File: src/rtl/cdm_pkg.sv
// Shared types and helpers for the carry-disregard multiplier family.
package cdm_pkg;

    // Largest operand width the helper functions are sized for.
    localparam int CDM_MAX_W = 32;
    localparam int CDM_MAX_P = 2 * CDM_MAX_W;

    typedef enum logic [1:0] {
        CDM_IDLE = 2'd0,
        CDM_BUSY = 2'd1,
        CDM_DONE = 2'd2
    } cdm_state_t;

    // Saturate the boundary at 2w: anything larger means "all columns approximate".
    function automatic int cdm_clamp_k(input int k, input int w);
        if (k > 2 * w) begin
            return 2 * w;
        end else begin
            return k;
        end
    endfunction

    // Mask of product columns j with k <= j < 2w; the columns summed exactly.
    function automatic logic [CDM_MAX_P-1:0] cdm_hi_mask(input int k, input int w);
        logic [CDM_MAX_P-1:0] m;
        m = '0;
        for (int j = 0; j < CDM_MAX_P; j++) begin
            if ((j < 2 * w) && (j >= k)) begin
                m[j] = 1'b1;
            end else begin
                m[j] = 1'b0;
            end
        end
        return m;
    endfunction

    // Reference product: row-serial accumulation over the full operand width.
    function automatic logic [CDM_MAX_P-1:0] cdm_ref(
        input logic [CDM_MAX_W-1:0] a,
        input logic [CDM_MAX_W-1:0] b,
        input int                   k,
        input int                   w
    );
        logic [CDM_MAX_P-1:0] hm;
        logic [CDM_MAX_P-1:0] pm;
        logic [CDM_MAX_P-1:0] acc;
        logic [CDM_MAX_P-1:0] par;
        logic [CDM_MAX_P-1:0] row;
        hm  = cdm_hi_mask(cdm_clamp_k(k, w), w);
        pm  = cdm_hi_mask(0, w);
        acc = '0;
        par = '0;
        for (int r = 0; r < CDM_MAX_W; r++) begin
            if ((r < w) && b[r]) begin
                row = {{CDM_MAX_W{1'b0}}, a} << r;
            end else begin
                row = '0;
            end
            acc = (acc + (row & hm)) & pm;
            par = par ^ (row & ~hm);
        end
        return (acc | par) & pm;
    endfunction

endpackage

File: src/rtl/cdm_row_acc.sv
// One multiplier-row step: exact add above the boundary, XOR parity below it.
module cdm_row_acc #(
    parameter int W = 8
) (
    input  logic [2*W-1:0] i_acc,
    input  logic [2*W-1:0] i_par,
    input  logic [2*W-1:0] i_row,
    input  logic [2*W-1:0] i_hm,
    output logic [2*W-1:0] o_acc,
    output logic [2*W-1:0] o_par
);

    // Fold one shifted partial-product row into the accumulator and parity.
    always_comb begin
        o_acc = i_acc + (i_row & i_hm);
        o_par = i_par ^ (i_row & ~i_hm);
    end

endmodule

File: src/rtl/cdm_seq_mult.sv
// Sequential carry-disregard multiplier: one multiplier row per cycle,
// run-time selectable approximation boundary, valid/ready on both sides.
module cdm_seq_mult
    import cdm_pkg::*;
#(
    parameter int W  = 8,
    parameter int KW = $clog2(2 * W + 1)
) (
    input  logic          clk,
    input  logic          rst,
    input  logic          in_valid,
    output logic          in_ready,
    input  logic [W-1:0]  a,
    input  logic [W-1:0]  b,
    input  logic [KW-1:0] approx_cols,
    output logic          out_valid,
    input  logic          out_ready,
    output logic [2*W-1:0] p
);

    localparam int CW = (W > 1) ? $clog2(W) : 1;
    localparam int PW = 2 * W;

    cdm_state_t      r_state;
    cdm_state_t      w_state_nxt;
    logic            w_accept;
    logic            w_last;
    logic            r_in_ready;
    logic            r_out_valid;
    logic [W-1:0]    r_a;
    logic [W-1:0]    r_b;
    logic [KW-1:0]   r_k;
    logic [CW-1:0]   r_cnt;
    logic [PW-1:0]   r_acc;
    logic [PW-1:0]   r_par;
    logic [PW-1:0]   r_p;
    logic [PW-1:0]   w_row;
    logic [PW-1:0]   w_hm;
    logic [PW-1:0]   w_acc_nxt;
    logic [PW-1:0]   w_par_nxt;
    logic [KW-1:0]   w_k_clamp;
    logic [CDM_MAX_P-1:0] w_hm_full;

    assign in_ready  = r_in_ready;
    assign out_valid = r_out_valid;
    assign p         = r_p;

    // Boundary clamp at the input and column mask from the latched boundary.
    always_comb begin
        w_k_clamp = KW'(cdm_clamp_k(int'(approx_cols), W));
        w_hm_full = cdm_hi_mask(int'(r_k), W);
        w_hm      = w_hm_full[PW-1:0];
    end

    // Current partial-product row: a gated by multiplier bit r, shifted by r.
    always_comb begin
        w_row = {{W{1'b0}}, r_a & {W{r_b[r_cnt]}}} << r_cnt;
    end

    cdm_row_acc #(.W(W)) u_row_acc (
        .i_acc (r_acc),
        .i_par (r_par),
        .i_row (w_row),
        .i_hm  (w_hm),
        .o_acc (w_acc_nxt),
        .o_par (w_par_nxt)
    );

    // Next-state logic for IDLE -> BUSY -> DONE -> IDLE.
    always_comb begin
        w_state_nxt = r_state;
        w_accept    = 1'b0;
        w_last      = 1'b0;
        case (r_state)
            CDM_IDLE: begin
                if (in_valid) begin
                    w_state_nxt = CDM_BUSY;
                    w_accept    = 1'b1;
                end else begin
                    w_state_nxt = CDM_IDLE;
                end
            end
            CDM_BUSY: begin
                if (r_cnt == CW'(W - 1)) begin
                    w_state_nxt = CDM_DONE;
                    w_last      = 1'b1;
                end else begin
                    w_state_nxt = CDM_BUSY;
                end
            end
            CDM_DONE: begin
                if (out_ready) begin
                    w_state_nxt = CDM_IDLE;
                end else begin
                    w_state_nxt = CDM_DONE;
                end
            end
            default: begin
                w_state_nxt = CDM_IDLE;
            end
        endcase
    end

    // State register with handshake flags decoded from the next state.
    always_ff @(posedge clk or posedge rst) begin
        if (rst) begin
            r_state     <= CDM_IDLE;
            r_in_ready  <= 1'b1;
            r_out_valid <= 1'b0;
        end else begin
            r_state     <= w_state_nxt;
            r_in_ready  <= (w_state_nxt == CDM_IDLE);
            r_out_valid <= (w_state_nxt == CDM_DONE);
        end
    end

    // Operand capture at accept, row accumulation while busy, result capture on the last row.
    always_ff @(posedge clk or posedge rst) begin
        if (rst) begin
            r_a   <= '0;
            r_b   <= '0;
            r_k   <= '0;
            r_cnt <= '0;
            r_acc <= '0;
            r_par <= '0;
            r_p   <= '0;
        end else if (w_accept) begin
            r_a   <= a;
            r_b   <= b;
            r_k   <= w_k_clamp;
            r_cnt <= '0;
            r_acc <= '0;
            r_par <= '0;
        end else if (r_state == CDM_BUSY) begin
            r_acc <= w_acc_nxt;
            r_par <= w_par_nxt;
            if (w_last) begin
                r_cnt <= '0;
                r_p   <= w_acc_nxt | w_par_nxt;
            end else begin
                r_cnt <= r_cnt + CW'(1);
            end
        end else begin
            r_cnt <= r_cnt;
        end
    end

endmodule

File: config.mk
export PLATFORM = asap7
export DESIGN_NAME = cdm_seq_mult
export DESIGN_NICKNAME = d
export VERILOG_FILES = /design/src/rtl/cdm_pkg.sv /design/src/rtl/cdm_row_acc.sv /design/src/rtl/cdm_seq_mult.sv
export SDC_FILE = /design/constraint.sdc
export NUM_CORES = 1
export LEC_CHECK = 0
export BUFFER_PORTS_ARGS = -buffer_cell BUFx2_ASAP7_75t_R
export CAP_MARGIN = 20
export CELL_PAD_IN_SITES_DETAIL_PLACEMENT = 1
export CELL_PAD_IN_SITES_GLOBAL_PLACEMENT = 1
export CORE_AREA = 1 1 13.5 13.7
export CORNER = BC
export CTS_BUF_LIST = BUFx4_ASAP7_75t_R
export CTS_CLUSTER_SIZE = 30
export DETAILED_ROUTE_END_ITERATION = 12
export DIE_AREA = 0 0 14.5 14.7
export GPL_TIMING_DRIVEN = 1
export HOLD_SLACK_MARGIN = 6.0
export PLACE_DENSITY = 0.81
export RECOVER_POWER = 100
export SLEW_MARGIN = 20
export SYNTH_ARGS = -nofsm -noshare
export SYNTH_HDL_FRONTEND = slang
export SYNTH_HIERARCHICAL = 1
export SYNTH_MINIMUM_KEEP_SIZE = 0
export SYNTH_SLANG_ARGS = --single-unit
File: constraint.sdc
# times in ps, capacitances in fF
create_clock -name clk -period 530 [get_ports clk]
set_clock_uncertainty 10 [all_clocks]
set_input_delay 26.5 -clock clk [delete_from_list [all_inputs] [get_ports clk]]
set_output_delay 26.5 -clock clk [all_outputs]
set_load 2 [all_outputs]
**Yosys cells after proc, flatten, opt, wreduce, memory -nomap -nowiden**

Index checks and enable logic that the tools add are counted.

- Add/subtract/negate cells: 2
- Eq/ne operators: 4
- Magnitude comparators: 18
- Bitwise gates (word level): 7
- Muxes and demuxes: 34
- Reductions and logical operators: 4
- Shifts and indexed selects: 1

Operator list:

| kind | number |
|---|---|
| $mux W16 | 4 |
| $ge A4 B5 Y1 const A | 8 |
| $and A16 B16 Y16 | 2 |
| $mux W1 | 22 |
| $ge A3 B5 Y1 const A | 4 |
| $add A16 B16 Y16 | 1 |
| $not A16 Y16 | 1 |
| $or A16 B16 Y16 | 1 |
| $shl A8 B3 Y16 | 1 |
| $xor A16 B16 Y16 | 1 |
| $ge A1 B5 Y1 const A | 2 |
| $ge A2 B5 Y1 const A | 2 |
| $mux W3 | 3 |
| $and A8 B8 Y8 | 1 |
| $pmux W2 S3 | 1 |
| $gt A5 B5 Y1 const B | 1 |
| $mux W5 | 1 |
| $eq A2 B2 Y1 const B | 2 |
| $logic_not A2 Y1 | 2 |
| $lt A3 B4 Y1 const B | 1 |
| $mux W2 | 2 |
| $add A3 B1 Y3 const B | 1 |
| $bmux W1 S3 | 1 |
| $eq A3 B3 Y1 const B | 1 |
| 4 further kinds | 4 |

- Bits in registers: 76
- Word-level logic and storage cells: 80
- Bits of input ports: 25
- Output and inout bits: 18

**Longest topological paths before layout**

Gate-level depths: netlist of run 1.

- Depth in word-level cells: 8
- Gate-level depth with buffers: 16

**Hierarchy**

Netlist of run 1, hierarchy kept.

Modules (own cells, without submodules):

| module | times used | cells each | area each (um^2) | seq. area each (um^2) |
|---|---|---|---|---|
| cdm_seq_mult | 1 | 423 | 57.635 | 28.431 |
| cdm_row_acc | 1 | 161 | 18.065 | 0.000 |

**Worst setup path after synthesis of run 1**

Ideal clock, no wire load.

- Kind: reg2reg
- From: reg r_cnt[1]
- To: reg r_p[12], in the netlist p[12]
- Setup time: 14.7 ps
- Path slack: 150.1 ps
- Required time: 505.3 ps
- Stages on the path, launching flop included: 16
- Arrival time: 355.2 ps
- Cell sequence: DFFASRHQNx1 > INVx1 > AO21x1 > AOI22x1 > BUFx6f > AND5x1 > AND2x2 > AND3x1 > INVx1 > FAx1 > AO32x1 > AO32x1 > OA21x2 > XOR2x2 > OR3x1 > OA21x2

- Longest elaborated chain between the ends: 7
- Elaborated cells between the ends (all ways): 13
- Those cells by class: add/sub: 1; eq/ne: 1; shift: 1; mux: 4; bitwise: 5; reduce/logical: 1

Ends and longest elaborated chain:

| element | line | source |
|---|---|---|
| from (decl) | cdm_seq_mult.sv:33 | `logic [CW-1:0] r_cnt;` |
| from (signal assigned) | cdm_seq_mult.sv:141 | `r_cnt <= r_cnt + CW'(1);` |
| from (signal assigned) | cdm_seq_mult.sv:144 | `r_cnt <= r_cnt;` |
| $bmux W1 S3 | cdm_seq_mult.sv:57 | `w_row = {{W{1'b0}}, r_a & {W{r_b[r_cnt]}}} << r_cnt;` |
| $mux W1 (not written as such) | cdm_seq_mult.sv:57 |  |
| $and A8 B8 Y8 | cdm_seq_mult.sv:57 |  |
| $shl A8 B3 Y16 (*) | cdm_seq_mult.sv:57 |  |
| via w_row[0] | cdm_seq_mult.sv:37 | `logic [PW-1:0] w_row;` |
| $and A16 B16 Y16 (*) | cdm_row_acc.sv:15 | `o_acc = i_acc + (i_row & i_hm);` |
| $add A16 B16 Y16 (*) | cdm_row_acc.sv:15 |  |
| via w_acc_nxt[12] | cdm_seq_mult.sv:39 | `logic [PW-1:0] w_acc_nxt;` |
| $or A16 B16 Y16 (*) | cdm_seq_mult.sv:139 | `r_p <= w_acc_nxt \| w_par_nxt;` |
| to (signal assigned) | cdm_seq_mult.sv:139 |  |
| to (decl) | cdm_seq_mult.sv:36 | `logic [PW-1:0] r_p;` |

Mark *: on every way through the listed nets, which the timed path passes. The rest lies on a longest branch. The select of a mux whose other input is x is not followed.
A chain may end at the register's enable or synchronous reset.

**Worst setup path after layout of run 1**

- From: reg r_cnt[0]
- To: reg r_p[15], in the netlist p[15]

Same word-level chain as after synthesis.

==> impl_metrics.yaml, run 1 <==
outcome:
  outcome: "finished, violations left"
  violations: "max-capacitance violations, max-slew violations"
grt:
  overflow: 0
  grt_pass1_vias: 5492
  grt_use_total_pct: 9.663
  grt_pass1_wl_um: 2645
  grt_max_degree: 69
timing:
  worst_slew_pin_slew_ps: 396.2
  hold_viol: 0
  finalMaxSlewViolations: 69
  post-route-period-util_pct: 85.17
  setup_tns_ps: 0
  setup_violations: 0
  relSlewSlack_pct: -23.83
  fmax_mhz: 2215
  fin_crit_ps: 451.4
  rsz0062_at_grt: "false"
floorplanning:
  dieArea_um2: 213.2
  num_io_pins: 43
  dieHeight_um: 14.70
  fp.dieW_um: 14.50
  fp.coreArea_um2: 154.9
  start_util_pct: 48.86
  fp-row-count: 46
clocking:
  clkTransAtPathRegs_ps: 18
  tritoncts.num_buffers: 9
  cts_tree: "done"
  clk_latency_ps: 49
  clkSinkCount: 75
  cts_buffer_depth: 2
  htree_levels: 3
  cts_root_buf: "BUFx4"
yosys:
  ys_seq_area_share_pct: 37.56
  async_flop_share_pct: 100.0
  syn_area_um2: 75.70
  synth-xor-area-share_pct: 9.553
  yosysUniqueCellTypes: 38
  synth_simple_gate_area_share_pct: 23.88
  synth-adder-area-share_pct: 2.523
  yosys_warnings: 33
  netlist_instances: 584
  synth_compound_area_share_pct: 18.51
  ys.flop_type: "DFFASRHQNx1"
  ys_seq_elements: 75
  synth_comb_area_leader: "simple AND/OR/NAND/NOR gates"
  synth_area_per_cell_um2: 0.1296
setup_path:
  crit_fanout: 20
  start_kind: "register"
  crit_chain: "NOR2x1 -> AOI22x1 -> AND4x1 -> AO221x1 -> AND2x2 -> XOR2x2 -> AND5x1 -> OR3x1 -> AO221x1 -> XNOR2x1 -> OR3x1 -> OA21x2"
  worstSetupEndpoint: "p[15]$_DFFE_PP0P_"
  cp.depth: 12
  critPathKind: "register to register"
  endpoint_kind: "register"
  rrSetupSlack_ps: 79
  slowest_delay_ps: 89
  critPathSlowestCell: "DFFASRHQNx1"
  critPathRequiredTime_ps: 556
  reg2reg_from: "r_cnt[0]$_DFFE_PP0P_"
  r2r_end: "p[15]$_DFFE_PP0P_"
  r2r_cells: 12
  crit_arrival_ps: 478
  cpLargestDelayFamily: "simple AND/OR/NAND/NOR gates"
  critPathBufInv: 0
  startpoint: "r_cnt[0]$_DFFE_PP0P_"
routing:
  wl_per_cell_um: 1.923
  drt_iter0_markers: 120
  antenna_left: 0
  vias: 5671
  drt-total-wl_um: 1631
  drc: 0
  routed_via_density: 6.688
  firstDrtPassIters: 4
layout:
  multi_input_area_um2: 41.20
  syn_to_final_growth_pct: 17.22
  layout.nets: 777
  n_antenna_cell: 0
  drive_above_1_share_pct: 38.36
  finalNonFillerCells: 848
  seqCellArea_um2: 28.43
  nFillCells: 1185
run:
  maxCapViolCount: 1
placement:
  dp_hpwl_um: 1135
  numPortBuffers: 42
  gp_congestion: 0.5295
  dpl.cell_count: 772
pwr:
  p_leak_nw: 48.72
  power.density_nw_per_um2: 19010
  worst_ir_drop_vdd_v: 0.003730
  power_mw: 1.687
hold_path:
  min_path_type: "primary input to register"
[Yosys cell counts, types with 2 or more instances]
| library cell | n | area (um^2) |
|---|---|---|
| AND2x2 | 41 | 3.587 |
| AND3x1 | 56 | 4.899 |
| AND4x1 | 16 | 1.633 |
| AND5x1 | 5 | 0.5832 |
| AO21x1 | 57 | 4.986 |
| AO221x1 | 2 | 0.2916 |
| AO31x2 | 2 | 0.4666 |
| AO32x1 | 3 | 0.3499 |
| AO33x2 | 3 | 0.4374 |
| AOI211x1 | 2 | 0.3499 |
| AOI21x1 | 2 | 0.2333 |
| AOI22x1 | 2 | 0.2916 |
| BUFx2 | 21 | 1.531 |
| BUFx3 | 4 | 0.3499 |
| BUFx6f | 2 | 0.2916 |
| DFFASRHQNx1 | 75 | 28.43 |
| INVx1 | 85 | 3.718 |
| MAJx2 | 13 | 1.706 |
| NAND2x1 | 39 | 3.412 |
| NOR2x1 | 11 | 0.9623 |
| OA211x2 | 2 | 0.2333 |
| OA21x2 | 48 | 4.899 |
| OAI21x1 | 5 | 0.5832 |
| OR2x2 | 8 | 0.6998 |
| OR3x1 | 24 | 2.100 |
| OR3x2 | 2 | 0.2041 |
| XNOR2x2 | 25 | 4.010 |
| XOR2x2 | 19 | 3.047 |
[layout by cell type (no fill, tap or decap), types with 8 or more instances in the layout]
master / instances
AND3x1: 56
DFFASRHQNx1: 75
AND4x1: 16
NOR2x1: 11
BUFx2: 104
INVx1: 86
AND2x2: 41
NAND2x1: 39
OR2x2: 8
OA21x2: 48
BUFx4: 9
XNOR2x2: 25
OR3x1: 26
AO21x1: 57
MAJx2: 13
TIEHIx1: 75
XOR2x2: 19
[kinds of logic (layout without fill, tap and decap cells)]
logic type,count (synthesis),in the layout
compound gates,133,133
xor+xnor,45,45
fa+ha+maj,14,14
buf+inv,113,210
flops,75,75
other cells,2,77
simple gates,202,202
[power breakdown]
group / internal [mW] / switching, mW / leakage [nW]
Sequential: 0.361 / 0.0661 / 8.70
Clock: 0.0454 / 0.0773 / 0.946
Combinational: 0.581 / 0.556 / 39.1
Total: 0.987 / 0.700 / 48.7
[worst register-to-register path, stage delays in order, from the launching register on]
cell and delay, ps:
DFFASRHQNx1 89, NOR2x1 34, AOI22x1 54, AND4x1 44, AO221x1 30, AND2x2 21, XOR2x2 30, AND5x1 29
OR3x1 22, AO221x1 28, XNOR2x1 19, OR3x1 14, OA21x2 16
[timing repair]
item                                    CTS  global route
gates resized for setup                   0             0
hold buffers                             60             0
hold endpoints to repair                 63             0
setup buffers                             0             0
endpoints found under the setup margin    0             0
[cell type report]
cell class / count / area share, %
tap: 92 / 3.023
clock inverter: 7 / 0.4929
multi-input combinational: 394 / 46.43
timing repair buffer: 108 / 8.939
clock buffer: 9 / 1.035
inverter: 86 / 4.239
tie: 77 / 3.796
sequential: 75 / 32.04
[registers in the layout, summed over array words and instances, names as in the netlist]
signal     cells
r_acc         16
p             16
r_a            8
r_state        1
r_cnt          3
r_par         16
r_b            8
out_valid      1
in_ready       1
r_k            5
[metal layers]
metal	GRT usage, %	wire length (um)	up-vias
M7	0	0	-
M1	-	-	2205
M2	20.73	625	3183
M6	0	0	0
M4	2.047	105	32
M3	21.28	865	251
M5	2.675	35	0
[how the worst min path moves through the flow]
stage | slack [ps] | to | cells past startpoint | from
3_5_place_dp | 33 | r_k[0]$_DFFE_PP0P_ | 1 | r_k[0]$_DFFE_PP0P_
3_3_place_gp | 32 | r_k[0]$_DFFE_PP0P_ | 1 | r_k[0]$_DFFE_PP0P_
6_report | 8 | r_k[2]$_DFFE_PP0P_ | 5 | approx_cols[4]
2_1_floorplan | 21 | r_k[0]$_DFFE_PP0P_ | 2 | approx_cols[4]
5_1_grt | 7 | r_k[4]$_DFFE_PP0P_ | 4 | approx_cols[4]
4_1_cts | 7 | r_k[2]$_DFFE_PP0P_ | 5 | approx_cols[4]
[stage by stage]
step | util (%) | cell area (um^2) | setup WS [ps] | hold slack (ps)
6_report | 57.27 | 88.73 | 78.61 | 7.730
3_3_place_gp | 53.64 | 83.11 | 92.45 | 32.29
3_5_place_dp | 53.64 | 83.11 | 85.40 | 32.61
2_1_floorplan | - | 78.98 | 150.1 | 21.01
4_1_cts | 57.34 | 88.84 | 82.42 | 6.797
5_1_grt | 57.27 | 88.73 | 65.93 | 6.835
No activity file was read; power rests on OpenSTA's default activity.
==> run 2: changes to the inputs <==
--- a/config.mk
+++ b/config.mk
@@ -17,7 +17,7 @@
 export DIE_AREA = 0 0 14.5 14.7
 export GPL_TIMING_DRIVEN = 1
 export HOLD_SLACK_MARGIN = 6.0
-export PLACE_DENSITY = 0.81
+export PLACE_DENSITY = 0.87
 export RECOVER_POWER = 100
 export SLEW_MARGIN = 20
 export SYNTH_ARGS = -nofsm -noshare
==> run 2 against run 1 <==
The run now ends clean. Final cell count down 0.12%. Critical path depth increased by 2. Via count grew 4.0%. Sequential share of layout area about the same.
==> impl_metrics.yaml, run 2 (synthesized netlist as in run 1, its figures left out) <==
setup_path:
  crit_chain: "BUFx2 -> AND2x2 -> AO21x1 -> AOI22x1 -> AND4x1 -> AO221x1 -> AND2x2 -> XOR2x2 -> AND5x1 -> OR3x1 -> AO221x1 -> XNOR2x1 -> OR3x1 -> OA21x2"
  critPathRequiredTime_ps: 555
  crit_arrival_ps: 496
  slowest_delay_ps: 69
  critPathBufInv: 1
  cpLargestDelayFamily: "simple AND/OR/NAND/NOR gates"
  critPathSlowestCell: "DFFASRHQNx1"
  crit_fanout: 20
  critPathKind: "register to register"
  start_kind: "register"
  endpoint_kind: "register"
layout:
  n_antenna_cell: 0
  final_common_cell: "BUFx2"
  seqCellArea_um2: 28.43
  nFillCells: 1211
  syn_to_final_growth_pct: 17.10
  finalNonFillerCells: 847
  drive_above_1_share_pct: 38.28
  final_util_pct: 57.22
  layout.nets: 776
  multi_input_area_um2: 41.20
  final_cell_mix: "105 x BUFx2, 86 x INVx1, 75 x DFFASRHQNx1, 75 x TIEHIx1, 57 x AO21x1"
floorplanning:
  num_io_pins: 43
  fp-row-count: 46
  start_util_pct: 48.86
  fp.dieW_um: 14.50
  fp.coreArea_um2: 154.9
  dieArea_um2: 213.2
  dieHeight_um: 14.70
routing:
  wl_per_cell_um: 2.090
  antenna_left: 0
  firstDrtPassIters: 6
  drt-total-wl_um: 1770
  dr_wl_m4_um: 147
  drt_iter0_markers: 170
  routed_via_density: 6.961
  wl_m2_um: 625
  wl_m3_um: 966
  vias: 5896
  drc: 0
timing:
  rsz0062_at_grt: "false"
  post-route-period-util_pct: 88.84
  worst_slew_pin_slew_ps: 237.7
  relSlewSlack_pct: 25.71
  setup_tns_ps: 0
  hold_viol: 0
  fmax_mhz: 2124
  finalMaxSlewViolations: 0
  fin_crit_ps: 470.8
  setup_violations: 0
  timing.hold.ws_ps: 8.743
  postLayoutSetupSlackWorst_ps: 59.17
clocking:
  cts_hold_buf: 59
  clk_latency_ps: 49
  clkSinkCount: 75
  ctsResizeCount: 0
  tritoncts.num_buffers: 9
  htree_levels: 3
  cts_tree: "done"
  cts_root_buf: "BUFx4"
  cts_buffer_depth: 2
  cts_setup_buffers: 0
  clkTransAtPathRegs_ps: 20
outcome:
  outcome: "finished, final reports clean"
placement:
  dp_hpwl_um: 1187
  dpl.cell_count: 772
  pre_cts_slack_ps: 82.74
  gp_congestion: 0.5489
  numPortBuffers: 42
grt:
  grt_pass1_vias: 5652
  grt_max_degree: 58
  grt_pass1_wl_um: 2805
  grt_use_total_pct: 10.38
  overflow: 0
pwr:
  power.density_nw_per_um2: 19140
  p_leak_nw: 48.60
  worst_ir_drop_vdd_v: 0.003583
run:
  maxCapViolCount: 0
hold_path:
  min_path_type: "primary input to register"
run 2: cell count changes in the layout (fill, tap and decap cells not counted):
cell,before,now
BUFx3,4,2
BUFx2,104,105
INVx4,0,1
INVx3,2,1
run 2: final cells by class:
class	instances	area share (%)
clock buffer	9	1.036
clock inverter	7	0.5099
inverter	86	4.243
multi-input combinational	394	46.48
sequential	75	32.07
tap	92	3.026
tie	77	3.799
timing repair buffer	107	8.832
run 2: routing by layer:
metal / vias to the layer above / share of wire [%] / global-route usage [%]
M2: 3352 / 35 / 21.98
M5: 0 / 1.7 / 2.144
M6: 0 / 0 / 0
M1: 2203 / - / -
M4: 33 / 8.3 / 2.643
M3: 308 / 55 / 23.28
M7: - / 0 / 0
run 2: worst reg2reg max path, stage by stage (launching register included):
cell and delay (ps):
DFFASRHQNx1 69, BUFx2 38, AND2x2 21, AO21x1 18, AOI22x1 45, AND4x1 44, AO221x1 30, AND2x2 21
XOR2x2 30, AND5x1 29, OR3x1 23, AO221x1 29, XNOR2x1 19, OR3x1 14, OA21x2 16
run 2: path summary, 6_finish.rpt:
| kind | from | end | slack (ps) | cells past startpoint |
|---|---|---|---|---|
| min in group asynchronous | rst | p[13]$_DFFE_PP0P_ | 42 | 4 |
| worst max-delay path | r_cnt[1]$_DFFE_PP0P_ | p[15]$_DFFE_PP0P_ | 59 | 14 |
| max in group asynchronous | rst | r_acc[6]$_DFFE_PP0P_ | 340 | 5 |
| worst min-delay path | out_ready | out_valid$_DFF_PP0_ | 9 | 5 |
| worst min register to register | r_k[0]$_DFFE_PP0P_ | r_k[0]$_DFFE_PP0P_ | 32 | 1 |
| worst max register to register | r_cnt[1]$_DFFE_PP0P_ | p[15]$_DFFE_PP0P_ | 59 | 14 |
run 2: through the flow:
stage,total power [mW],area [um^2]
detailed placement,1.537,83.09
finish,1.697,88.65
floorplan,1.419,78.98
global route,1.754,88.65
global placement,1.516,83.09
CTS,1.686,88.76
run 2: power breakdown:
part | internal (mW) | switching [mW]
registers | 0.361 | 0.0740
logic | 0.576 | 0.562
clock network | 0.0456 | 0.0788
==> run 3: changes to the inputs <==
--- a/config.mk
+++ b/config.mk
@@ -5,16 +5,17 @@
 export SDC_FILE = /design/constraint.sdc
 export NUM_CORES = 1
 export LEC_CHECK = 0
+export ABC_AREA = 1
 export BUFFER_PORTS_ARGS = -buffer_cell BUFx2_ASAP7_75t_R
 export CAP_MARGIN = 20
 export CELL_PAD_IN_SITES_DETAIL_PLACEMENT = 1
 export CELL_PAD_IN_SITES_GLOBAL_PLACEMENT = 1
-export CORE_AREA = 1 1 13.5 13.7
+export CORE_AREA = 1 1 14.4 14.6
 export CORNER = BC
 export CTS_BUF_LIST = BUFx4_ASAP7_75t_R
 export CTS_CLUSTER_SIZE = 30
 export DETAILED_ROUTE_END_ITERATION = 12
-export DIE_AREA = 0 0 14.5 14.7
+export DIE_AREA = 0 0 15.4 15.6
 export GPL_TIMING_DRIVEN = 1
 export HOLD_SLACK_MARGIN = 6.0
 export PLACE_DENSITY = 0.87
==> run 3 against run 2 <==
Flip-flop and latch count stayed put. Clock-buffer cell count is 1 higher. Critical endpoint is now p[10]$_DFFE_PP0P_. Worst setup slack worse by 15 ps. Largest power group unchanged. Area after synthesis is 16% higher.
==> impl_metrics.yaml, run 3 <==
routing:
  wl_m3_um: 1216
  vias: 6640
  drt_iter0_markers: 156
  wl_per_cell_um: 2.185
  antenna_left: 0
  wl_m2_um: 687
  drc: 0
  routed_via_density: 6.881
  drt-total-wl_um: 2109
  dr_wl_m4_um: 169
  firstDrtPassIters: 4
outcome:
  outcome: "finished, final reports clean"
placement:
  numPortBuffers: 42
  gp_congestion: 0.5994
  dp_hpwl_um: 1522
clocking:
  cts_tree: "done"
  cts_setup_buffers: 0
  cts_root_buf: "BUFx4"
  cts_buffer_depth: 2
  htree_levels: 3
  clkTransAtPathRegs_ps: 21
  tritoncts.num_buffers: 9
  clk_latency_ps: 49
  clkSinkCount: 75
layout:
  syn_to_final_growth_pct: 15.07
  final_cell_mix: "128 x INVx1, 113 x BUFx2, 75 x DFFASRHQNx1, 75 x TIEHIx1, 73 x NAND2x1"
  final_util_pct: 55.96
  drive_above_1_share_pct: 28.55
  nFillCells: 1359
  layout.nets: 887
  n_antenna_cell: 0
  final_common_cell: "INVx1"
setup_path:
  critPathKind: "register to register"
  critPathRequiredTime_ps: 556
  start_kind: "register"
  endpoint_kind: "register"
  crit_fanout: 15
  crit_arrival_ps: 512
yosys:
  synth_area_leaders: "DFFASRHQNx1 32%, AOI21x1 8.3%, NAND2x1 6.8%"
  yosysMostFrequentCell: "INVx1"
  async_flop_share_pct: 100.0
  ys_seq_area_share_pct: 32.47
  synth_common_cells: "128 x INVx1, 75 x DFFASRHQNx1, 68 x NAND2x1"
  synth_area_leader_cell: "DFFASRHQNx1"
  yosys_warnings: 33
  syn_area_um2: 87.57
  yosysUniqueCellTypes: 32
  ys.flop_type: "DFFASRHQNx1"
  synth_area_per_cell_um2: 0.1275
  ys_seq_elements: 75
  synth_top_area_share_pct: 32.47
  netlist_instances: 687
timing:
  setup_tns_ps: 0
  setup_violations: 0
  fmax_mhz: 2058
  worst_slew_pin_slew_ps: 232.7
  hold_viol: 0
  finalMaxSlewViolations: 0
  rsz0062_at_grt: "false"
  relSlewSlack_pct: 27.27
  post-route-period-util_pct: 91.69
  fin_crit_ps: 486.0
floorplanning:
  dieArea_um2: 240.2
  num_io_pins: 43
  dieHeight_um: 15.60
  start_util_pct: 48.63
  fp.coreArea_um2: 180.1
  fp-row-count: 50
  fp.dieW_um: 15.40
pwr:
  p_leak_nw: 53.73
  worst_ir_drop_vdd_v: 0.003801
  power_mw: 1.504
  power.density_nw_per_um2: 14930
grt:
  grt_pass1_wl_um: 3337
  grt_pass1_vias: 6438
  grt_max_degree: 41
  overflow: 0
  grt_use_total_pct: 10.82
hold_path:
  min_path_type: "primary input to register"
run:
  maxCapViolCount: 0
==> run 3: cell count changes in the layout (fill, tap and decap cells not counted), sizes merged, moves of 16 or more <==
cell / before / now
OR3: 26 / 0
AND3: 56 / 13
INV: 93 / 136
NOR2: 11 / 71
OAI21: 5 / 41
AND2: 41 / 11
AOI21: 2 / 62
AND4: 16 / 0
OA21: 48 / 21
AO32: 3 / 33
NAND2: 39 / 94
==> run 3: layout make-up <==
class / count / area (um^2) / share of cell area [%]
Clock buffer: 10 / 1.021 / 1.013
Clock inverter: 5 / 0.4666 / 0.4630
Inverter: 131 / 5.832 / 5.788
Multi-Input combinational cell: 453 / 50.40 / 50.02
Sequential cell: 75 / 28.43 / 28.22
Tap cell: 100 / 2.916 / 2.894
Tie cell: 77 / 3.368 / 3.343
Timing Repair Buffer: 114 / 8.325 / 8.262
==> run 3: cells by family (layout without fill, tap and decap cells) <==
logic type / count (synthesis) / count (layout) / share of synthesized area (%)
flip-flops: 75 / 75 / 32.47
adder cells (fa/ha/maj): 3 / 3 / 0.5328
other: 2 / 77 / 0.09990
buffers and inverters: 157 / 260 / 9.324
AO/OA/AOI/OAI: 206 / 206 / 25.72
XOR/XNOR: 44 / 44 / 8.109
AND/OR/NAND/NOR: 200 / 200 / 23.74
==> run 3: stage by stage <==
stage          cell area, um^2  hold slack [ps]  setup slack (ps)  cells
2_1_floorplan            90.85            18.45             147.0    762
3_3_place_gp             95.03            30.12             85.36    884
3_5_place_dp             95.03            30.62             77.85    884
4_1_cts                  101.3            8.895             74.55    965
5_1_grt                  100.8            11.15             31.73    965
6_report                 100.8            12.14             44.03    965
==> run 3: path summary, 6_finish.rpt <==
check	slack [ps]	from	endpoint	depth (start not counted)
max	44	r_cnt[1]$_DFFE_PP0P_	p[10]$_DFFE_PP0P_	18
min	12	approx_cols[4]	r_k[4]$_DFFE_PP0P_	5
max reg2reg	44	r_cnt[1]$_DFFE_PP0P_	p[10]$_DFFE_PP0P_	18
min reg2reg	38	p[2]$_DFFE_PP0P_	p[2]$_DFFE_PP0P_	2
max in group asynchronous	334	rst	r_par[8]$_DFFE_PP0P_	5
min in group asynchronous	45	rst	r_b[0]$_DFFE_PP0P_	4
==> run 3: critical path, stage by stage (launching register included) <==
cell         delay, ps
DFFASRHQNx1         40
BUFx2               34
INVx1               57
AOI21x1             17
OAI21x1             38
AOI21x1             25
NAND2x1             20
AOI21x1             12
NOR2x2              12
AOI21x1             15
NAND2x2             20
XOR2x2              30
NAND2x1             30
NOR3x1              29
OAI21x1             16
NAND3x1              9
NAND2x1             14
OA21x2              20
AO21x1              11
==> run 3: what timing repair did <==
action,4_1_cts,5_1_grt
hold buffers,66,0
hold endpoints to repair,57,0
gates resized for setup,0,0
==> run 3: per-layer routing <==
metal / vias to the layer above / global-route usage [%] / part of all wire, %
M2: 3766 / 21.68 / 33
M1: 2470 / - / -
M6: 0 / 0 / 0
M7: - / 0 / 0
M5: 0 / 2.103 / 1.7
M4: 39 / 1.755 / 8.0
M3: 365 / 26.19 / 58
==> run 3: where the power goes <==
part           switching, mW  total, mW  internal, mW
combinational          0.593      0.987         0.394
clock                 0.0857      0.138        0.0519
sequential            0.0646      0.379         0.315
total                  0.744       1.50         0.760
